## config.mk

```make
export PLATFORM = asap7
export DESIGN_NAME = lcd_text_buffer
export DESIGN_NICKNAME = d
export VERILOG_FILES = /design/src/rtl/lcd_text_buffer.sv
export SDC_FILE = /design/constraint.sdc
export NUM_CORES = 1
export LEC_CHECK = 0
export ABC_AREA = 1
export BUFFER_PORTS_ARGS = -buffer_cell BUFx2_ASAP7_75t_R
export CAP_MARGIN = 20
export CORE_UTILIZATION = 55
export CORNER = BC
export CTS_BUF_LIST = BUFx4_ASAP7_75t_R BUFx8_ASAP7_75t_R BUFx16f_ASAP7_75t_R
export CTS_CLUSTER_DIAMETER = 15
export DETAILED_ROUTE_END_ITERATION = 7
export GPL_TIMING_DRIVEN = 0
export HOLD_SLACK_MARGIN = 8.0
export PLACE_DENSITY = 0.77
export SYNTH_ARGS = -nofsm -noshare
export SYNTH_HDL_FRONTEND = slang
export SYNTH_SLANG_ARGS = --single-unit
```

## constraint.sdc

```tcl
# times in ps, capacitances in fF
create_clock -name clk -period 251 [get_ports clk]
set_input_delay 37.65 -clock clk [delete_from_list [all_inputs] [get_ports clk]]
set_output_delay 37.65 -clock clk [all_outputs]
set_load 0.5 [all_outputs]
```

## src/rtl/lcd_text_buffer.sv

```systemverilog
// lcd_text_buffer: 32-character, two-line text buffer for an LCD controller.
// The block writes characters at a cursor, clears the buffer, and returns a
// registered read port to the downstream LCD refresh engine.
// Optional build macro: LCD_TEXT_BUFFER_SCROLL_EN. When it is defined, a write
// at the last cell scrolls line 2 up into line 1 and blanks line 2. Without it,
// the cursor wraps to 0.
module lcd_text_buffer #(
  parameter logic [7:0] FILL_CHAR = 8'h20
) (
  input  logic       clk,
  input  logic       rst,
  input  logic       wr_en,
  input  logic [7:0] wr_data,
  input  logic       cmd_clear,
  input  logic       cmd_home,
  output logic       busy,
  output logic [4:0] cursor,
  input  logic [4:0] rd_addr,
  output logic [7:0] rd_data,
  output logic       dirty,
  input  logic       refresh_ack
);

  typedef enum logic [1:0] {
    S_IDLE   = 2'd0,
    S_CLEAR  = 2'd1
`ifdef LCD_TEXT_BUFFER_SCROLL_EN
    , S_SCROLL = 2'd2
`endif
  } state_t;

  state_t      state_q, state_d;
  logic [4:0]  idx_q, idx_d;
  logic [4:0]  cursor_q, cursor_d;
  logic        dirty_q, dirty_d;
  logic [7:0]  rd_data_q, rd_data_d;
  logic [7:0]  mem_q [32];
  logic [7:0]  mem_d [32];

  logic        mem_we;
  logic [4:0]  mem_waddr;
  logic [7:0]  mem_wdata;
  logic        set_dirty;

  // Next-state logic: command arbitration in IDLE, sequenced sweeps otherwise.
  always_comb begin
    state_d   = state_q;
    idx_d     = idx_q;
    cursor_d  = cursor_q;
    mem_we    = 1'b0;
    mem_waddr = idx_q;
    mem_wdata = FILL_CHAR;
    set_dirty = 1'b0;
    case (state_q)
      S_IDLE: begin
        if (cmd_clear) begin
          state_d = S_CLEAR;
          idx_d   = 5'd0;
        end else if (cmd_home) begin
          cursor_d = 5'd0;
        end else if (wr_en) begin
          mem_we    = 1'b1;
          mem_waddr = cursor_q;
          mem_wdata = wr_data;
          cursor_d  = cursor_q + 5'd1;
          set_dirty = 1'b1;
`ifdef LCD_TEXT_BUFFER_SCROLL_EN
          if (cursor_q == 5'd31) begin
            state_d = S_SCROLL;
            idx_d   = 5'd0;
          end
`endif
        end
      end
      S_CLEAR: begin
        mem_we = 1'b1;
        idx_d  = idx_q + 5'd1;
        if (idx_q == 5'd31) begin
          state_d   = S_IDLE;
          cursor_d  = 5'd0;
          set_dirty = 1'b1;
        end
      end
`ifdef LCD_TEXT_BUFFER_SCROLL_EN
      S_SCROLL: begin
        // First half copies line 2 into line 1, second half blanks line 2.
        mem_we = 1'b1;
        if (!idx_q[4]) mem_wdata = mem_q[{1'b1, idx_q[3:0]}];
        idx_d = idx_q + 5'd1;
        if (idx_q == 5'd31) begin
          state_d   = S_IDLE;
          cursor_d  = 5'd16;
          set_dirty = 1'b1;
        end
      end
`endif
      default: begin
        state_d = S_CLEAR;
        idx_d   = 5'd0;
      end
    endcase
    // A new change beats an acknowledge landing on the same edge.
    if (set_dirty)        dirty_d = 1'b1;
    else if (refresh_ack) dirty_d = 1'b0;
    else                  dirty_d = dirty_q;
    rd_data_d = mem_q[rd_addr];
  end

  // Storage update; writes are held off while reset is asserted.
  always_comb begin
    mem_d = mem_q;
    if (mem_we && rst) mem_d[mem_waddr] = mem_wdata;
  end

  // Control registers; reset parks the FSM at the start of a clear sweep.
  always_ff @(posedge clk or negedge rst) begin
    if (!rst) begin
      state_q   <= S_CLEAR;
      idx_q     <= 5'd0;
      cursor_q  <= 5'd0;
      dirty_q   <= 1'b0;
      rd_data_q <= 8'h00;
    end else begin
      state_q   <= state_d;
      idx_q     <= idx_d;
      cursor_q  <= cursor_d;
      dirty_q   <= dirty_d;
      rd_data_q <= rd_data_d;
    end
  end

  // Character storage is not reset; the post-reset clear initialises it.
  always_ff @(posedge clk) begin
    mem_q <= mem_d;
  end

  assign busy    = (state_q != S_IDLE);
  assign cursor  = cursor_q;
  assign rd_data = rd_data_q;
  assign dirty   = dirty_q;

endmodule

```

Yosys cells after proc, flatten, opt, wreduce, memory -nomap -nowiden

Cells that the tools add are included.

Bitwise operators: 2
Order comparisons: 3
Equal/unequal tests: 6
$add $sub $neg: 2
Mux-type cells: 32
Reduce and logical (&&, ||, !) cells: 8

Operators by type and width:

| cell                                                       | number |
|---|---|
| bitwise mux 256 bit                                        | 1 |
| 2-to-1 mux 8 bit                                           | 7 |
| 2-to-1 mux 5 bit                                           | 9 |
| binary-select mux 8 bit (select 5 bit)                     | 1 |
| demux 8 bit (select 5 bit)                                 | 1 |
| one-hot mux 5 bit (2 select lines)                         | 2 |
| >= comparator 6 bit, second input constant                 | 2 |
| NOT 5 -> 6 bit                                             | 2 |
| adder 5 x 1 -> 5 bit, second input constant                | 2 |
| less-than comparator 6 x 1 -> 1 bit, second input constant | 1 |
| 2-to-1 mux 1 bit                                           | 6 |
| inequality test 2 bit, second input constant               | 3 |
| nonzero test 2 bit                                         | 3 |
| equality test 5 bit, second input constant                 | 1 |
| 2-to-1 mux 2 bit                                           | 2 |
| one-hot mux 1 bit (2 select lines)                         | 2 |
| one-hot mux 2 bit (2 select lines)                         | 1 |
| AND reduction 4 bit                                        | 1 |
| inequality test 3 bit, second input constant               | 1 |
| equality test 2 x 1 -> 1 bit, second input constant        | 1 |
| logical AND 1 bit                                          | 2 |
| zero test 2 bit                                            | 1 |
| AND reduction 2 bit                                        | 1 |

Output and inout bits: 15
Input port bits: 19
Word-level logic and storage cells: 90
Register bits after elaboration: 277

Logic depth before layout (Yosys ltp)

Depth in word-level cells: 10
Mapped depth: 12

Worst setup path before layout

No wires, ideal clock.

Path type: reg-to-reg
Start point: register state_q[0]
End point: register mem_q[0] (netlist bit)
Data arrival time: 244.1 ps
Buffers on the path: 3
Clock period less this slack: 259.4 ps
Library setup time: 15.3 ps
Stages on the path, launching flop included: 13
Slack: -8.4 ps
Cells stage by stage: DFFASRHQNx1 > BUFx6f > INVx6 > NOR2x2 > NAND2x2 > BUFx6f > NAND2x1 > NAND2x2 > NOR2x1 > NAND2x1 > BUFx6f > OAI21x1 > NAND2x1

Word-level cells in the longest chain between the ends: 8
Elaborated cells between the ends (all ways): 13

Ends and longest elaborated chain:

| item                                                                                                    | RTL line | text |
|---|---|---|
| from (decl)                                                                                             | 32       | `state_t state_q, state_d;` |
| from (signal assigned)                                                                                  | 124      | `state_q <= state_d;` |
| zero test 2 bit                                                                                         | 54       | `case (state_q)` |
| 2-to-1 mux 5 bit                                                                                        | 54       |  |
| NOT 5 -> 6 bit (implied by the code)                                                                    | 112      | `if (mem_we && rst) mem_d[mem_waddr] = mem_wdata;` |
| >= comparator 6 bit (implied by the code) / less-than comparator 6 x 1 -> 1 bit (equally long branches) | 112      |  |
| logical AND 1 bit (implied by the code)                                                                 | 112      |  |
| 2-to-1 mux 8 bit (implied by the code)                                                                  | 112      |  |
| demux 8 bit (select 5 bit)                                                                              | 112      |  |
| bitwise mux 256 bit                                                                                     | 112      |  |
| to (signal assigned)                                                                                    | 134      | `mem_q <= mem_d;` |
| to (decl)                                                                                               | 37       | `logic [7:0] mem_q [32];` |

Parallel ways exist; a longest one is shown, timed or not.
A chain may end at the register's enable or synchronous reset.

Worst setup path after layout

Start point: register state_q[0]
End point: register mem_q[28] (netlist bit)

The elaborated chain is that of the path after synthesis.

==> flow_results.org <==
** Layout
- The finished layout holds 2438 standard cells, fillers aside.
- Final net count :: 2286
- The multi-input combinational cells in the finished layout cover a total of 165 sq um.
- The layout has 2380 filler cells.
- Total area of sequential cells :: 82.2 sq um
- 0 antenna diodes ended up in the layout.
- Cells with a size suffix above 1 make up 20.6% of the layout.
- Signed area change from the synthesized netlist to the final layout :: 13.8%

** Clock tree
- Clock transition time at the flip-flop clock pins of the worst setup and hold paths :: 16 ps
- In this run, CTS created clock tree buffers numbering 17.
- TritonCTS built the clock tree.
- Counting every sink on the clock net gives 276.
- Maximum clock path buffer count :: 3
- Root Buffer Master :: BUFx8_ASAP7_75t_R
- Clk Latency, worst-skew pair :: 69 ps
- H-tree levels :: 1

** GRT
- Combined global-route utilization of all metal layers :: 13.4%
- The first global-routing pass estimated 9680 microns of wire.
- For this run the aggregate overflow at the end of global routing stands at 0.
- The number of global-route vias before repair came to 16600.
- Maximum number of pins on one net before global-route repair :: 23

** Yosys
- After synthesis the netlist holds a flip-flop and latch count of 276.
- DFFHQNx1_ASAP7_75t_R takes more of the synthesized area than any other cell.
- Sequential fraction of the synthesis area :: 30.3%
- Top flip-flop cell by instance count after synthesis :: DFFHQNx1_ASAP7_75t_R
- In the synthesized netlist, the cells that appear most often are 356 x NAND2x1_ASAP7_75t_R, 350 x OAI21x1_ASAP7_75t_R, 287 x INVx1_ASAP7_75t_R, 262 x NAND3x1_ASAP7_75t_R, 256 x DFFHQNx1_ASAP7_75t_R.
- Async S/R FF share, synth :: 7.25%
- Area fraction of the dominant cell type after synthesis :: 27.5%
- Yosys cell types :: 30
- Netlist area before placement :: 271 sq um
- By area the synthesized netlist is led by DFFHQNx1_ASAP7_75t_R 28%, NAND3x1_ASAP7_75t_R 15%, OAI21x1_ASAP7_75t_R 15%, NAND2x1_ASAP7_75t_R 11%, NOR2x1_ASAP7_75t_R 5.3%.
- Post-Synthesis Mean Instance Area :: 0.128 sq um
- Cell with the most instances after synthesis :: NAND2x1_ASAP7_75t_R
- Cells after Synth :: 2122
- Count of synthesis-stage warnings from yosys :: 1

** Die
- Full die area :: 586 sq um
- Core Area :: 484 sq um
- Starting Density :: 56.1%
- Placement Rows :: 81
- 34 I/O pins were placed.
- Height of the die :: 24.2 microns
- Die Wd :: 24.2 microns

** Pwr
- For this design the total switching power over the nets is 0.00316 W.
- Power density of the placed cells :: 23000 mW/mm^2
- Total leakage power :: 205 nW
- Combinational group share of total power :: 53.4%
- Total power of the final layout :: 0.00712 W
- Register share of total power :: 28.1%
- Across the VDD grid, the largest voltage drop is 9.07 mV.
- In this run, the clock network consumes 18.5% of the power.
- The internal power of the cells totals 0.00396 W.
- Switching portion of total power :: 44.4%

** Routing
- Number of search-and-repair iterations in the first detailed-routing pass :: 4
- Residual DRC :: 0
- The final layout contains routed wiring with a total length of 6590 microns.
- Iter 0 DRT Violations :: 254
- The detail route stage leaves a number of antenna-violating nets equal to 0.
- Per-cell via count in the routed design :: 7.56
- Vias :: 18400
- Post-detailed-route wirelength per cell :: 2.70 microns

** Worst setup path
- The critical path is of the flop to flop type.
- Type of element launching the critical path :: flop
- Crit path capture type :: flop
- Highest net fanout along the worst path :: 6
- Worst endpoint required time :: 314 ps
- Critical path arrival :: 315 ps

** STA
- Relative slew slack :: 74.6%
- Fin Setup TNS :: -1.77 ps
- Slew at the pin with the worst max-slew slack :: 81.2 ps
- Number of pins exceeding their max-slew limit in the final report :: 0
- Maximum clock rate :: 3970 MHz
- Setup repair after global routing could not meet its margin everywhere.
- Largest clock skew in the final design :: 8.46 ps
- Final period utilization :: 100%
- Counting I/O delays and the setup requirement, the final critical path takes 252 ps.
- The number of hold-slack violations in the final timing report came to 0.
- Setup violations remaining at the end of the flow were counted as 4.
- Setup slack on the critical path of the routed design comes to -0.711 ps.

** Place
- Placed wire-length estimate :: 4690 microns
- Post-Place Cells :: 2333
- Number of input and output port buffers inserted :: 30
- GPL Wtd Cong :: 0.602

** Status
- Result of the run :: finished, violations left
- The final reports fail on setup timing.

** Run
- Across the run, the number of max-cap violations was 0.

** Worst hold path
- The tightest min-delay check is of the input pin to flop type.
cell usage in the layout (no fill, tap or decap), drive strengths merged:
master / instances
NAND2: 360
OAI21: 350
BUF: 320
INV: 291
NAND3: 266
DFFHQN: 256
NOR2: 168
AO21: 91
AOI21: 67
AND2: 34
DFFASRHQN: 20
TIEHI: 20
AOI211: 8
NOR3: 8
AND3: 7
AO32: 3
OR4: 2
OA21: 2
OR2: 1
AOI22: 1
OA211: 1
sequential cells by signal, summed over array words and instances, names as in the netlist:
signal / flops
mem_q: 256
dirty: 1
rd_data: 8
cursor: 5
idx_q: 5
state_q: 1
logic make-up (layout without fill, tap and decap cells):
logic type / count (synthesis) / after routing / share of synthesized area, %
flip-flops: 276 / 276 / 30.3
AO/OA/AOI/OAI: 523 / 523 / 21.7
other: 1 / 20 / 0.0161
AND/OR/NAND/NOR: 846 / 846 / 35.3
buffers and inverters: 476 / 611 / 12.7
worst paths after layout:
check                      slack (ps)  cells after the start              startpoint                     end
setup reg to reg                 -0.7                     13  state_q[0]$_DFFE_PN1P_     mem_q[28]$_DFFE_PP_
max in group asynchronous         190                      4                     rst  state_q[0]$_DFFE_PN1P_
hold / removal                      9                      4              rd_addr[3]    rd_data[7]$_DFF_PN0_
setup / recovery                 -0.7                     13  state_q[0]$_DFFE_PN1P_     mem_q[28]$_DFFE_PP_
min in group asynchronous          19                      4                     rst       dirty$_DFFE_PN0P_
hold reg to reg                    43                      3    mem_q[176]$_DFFE_PP_    mem_q[176]$_DFFE_PP_
power groups by stage:
stage / logic (W) / registers (W) / clock network [W]
6_report: 0.00380 / 0.00200 / 0.00132
5_1_grt: 0.00390 / 0.00201 / 0.00136
4_1_cts: 0.00352 / 0.00200 / 0.00132
3_5_place_dp: 0.00315 / 0.00205 / 0
3_3_place_gp: 0.00313 / 0.00205 / 0
2_1_floorplan: 0.00278 / 0.00204 / 0
timing repair:
action / in CTS / in global routing
endpoints found under the setup margin: 254 / 249
gates cloned: 4 / 8
hold buffers: 9 / 0
setup buffers: 29 / 28
pin swaps: 12 / 26
endpoints found under the hold margin: 32 / 0
resized for setup: 123 / 48
metrics by stage:
stage          cell area, sq um  worst slack [ps]  hold WS, ps  util [%]
2_1_floorplan               280             -8.32         11.9         -
3_3_place_gp                287             -52.6         42.5      59.4
3_5_place_dp                287             -56.8         42.8      59.4
4_1_cts                     303            -0.636         8.94      62.5
5_1_grt                     309             -8.17         8.40      63.8
6_report                    309            -0.711         8.85      63.8
per-layer routing:
metal  up-vias  wire length [microns]  GRT usage (%)
M1        6918                      -              -
M3        1006                   3440           29.3
M7           -                      0              0
M6           0                      4              0
M2       10400                   2390           31.8
M4          73                    668           2.04
M5           2                     89           1.54
cell type report:
cell class | instances | share of cell area, %
plain buffers | 188 | 8.30
clock buffers | 25 | 2.05
clock inverters | 3 | 0.0613
inverters | 288 | 4.10
multi-input cells | 1369 | 53.5
flip-flops and latches | 276 | 26.6
well taps | 162 | 1.53
tie cells | 20 | 0.283
repair buffers | 107 | 3.52
critical path, stage by stage, from the launching register on:
cell and delay [ps]:
DFFASRHQNx1_ASAP7_75t_R 43, BUFx6f_ASAP7_75t_R 18, INVx6_ASAP7_75t_R 7, NOR2x2_ASAP7_75t_R 11, NAND2x2_ASAP7_75t_R 13, BUFx6f_ASAP7_75t_R 17
NAND2x2_ASAP7_75t_R 8, NAND2x2_ASAP7_75t_R 15, BUFx6f_ASAP7_75t_R 18, BUFx12f_ASAP7_75t_R 14, NOR3x2_ASAP7_75t_R 23, BUFx12f_ASAP7_75t_R 23
NAND3x2_ASAP7_75t_R 14, NAND2x1_ASAP7_75t_R 7
Note: power is estimated with default switching activity, not from simulation.
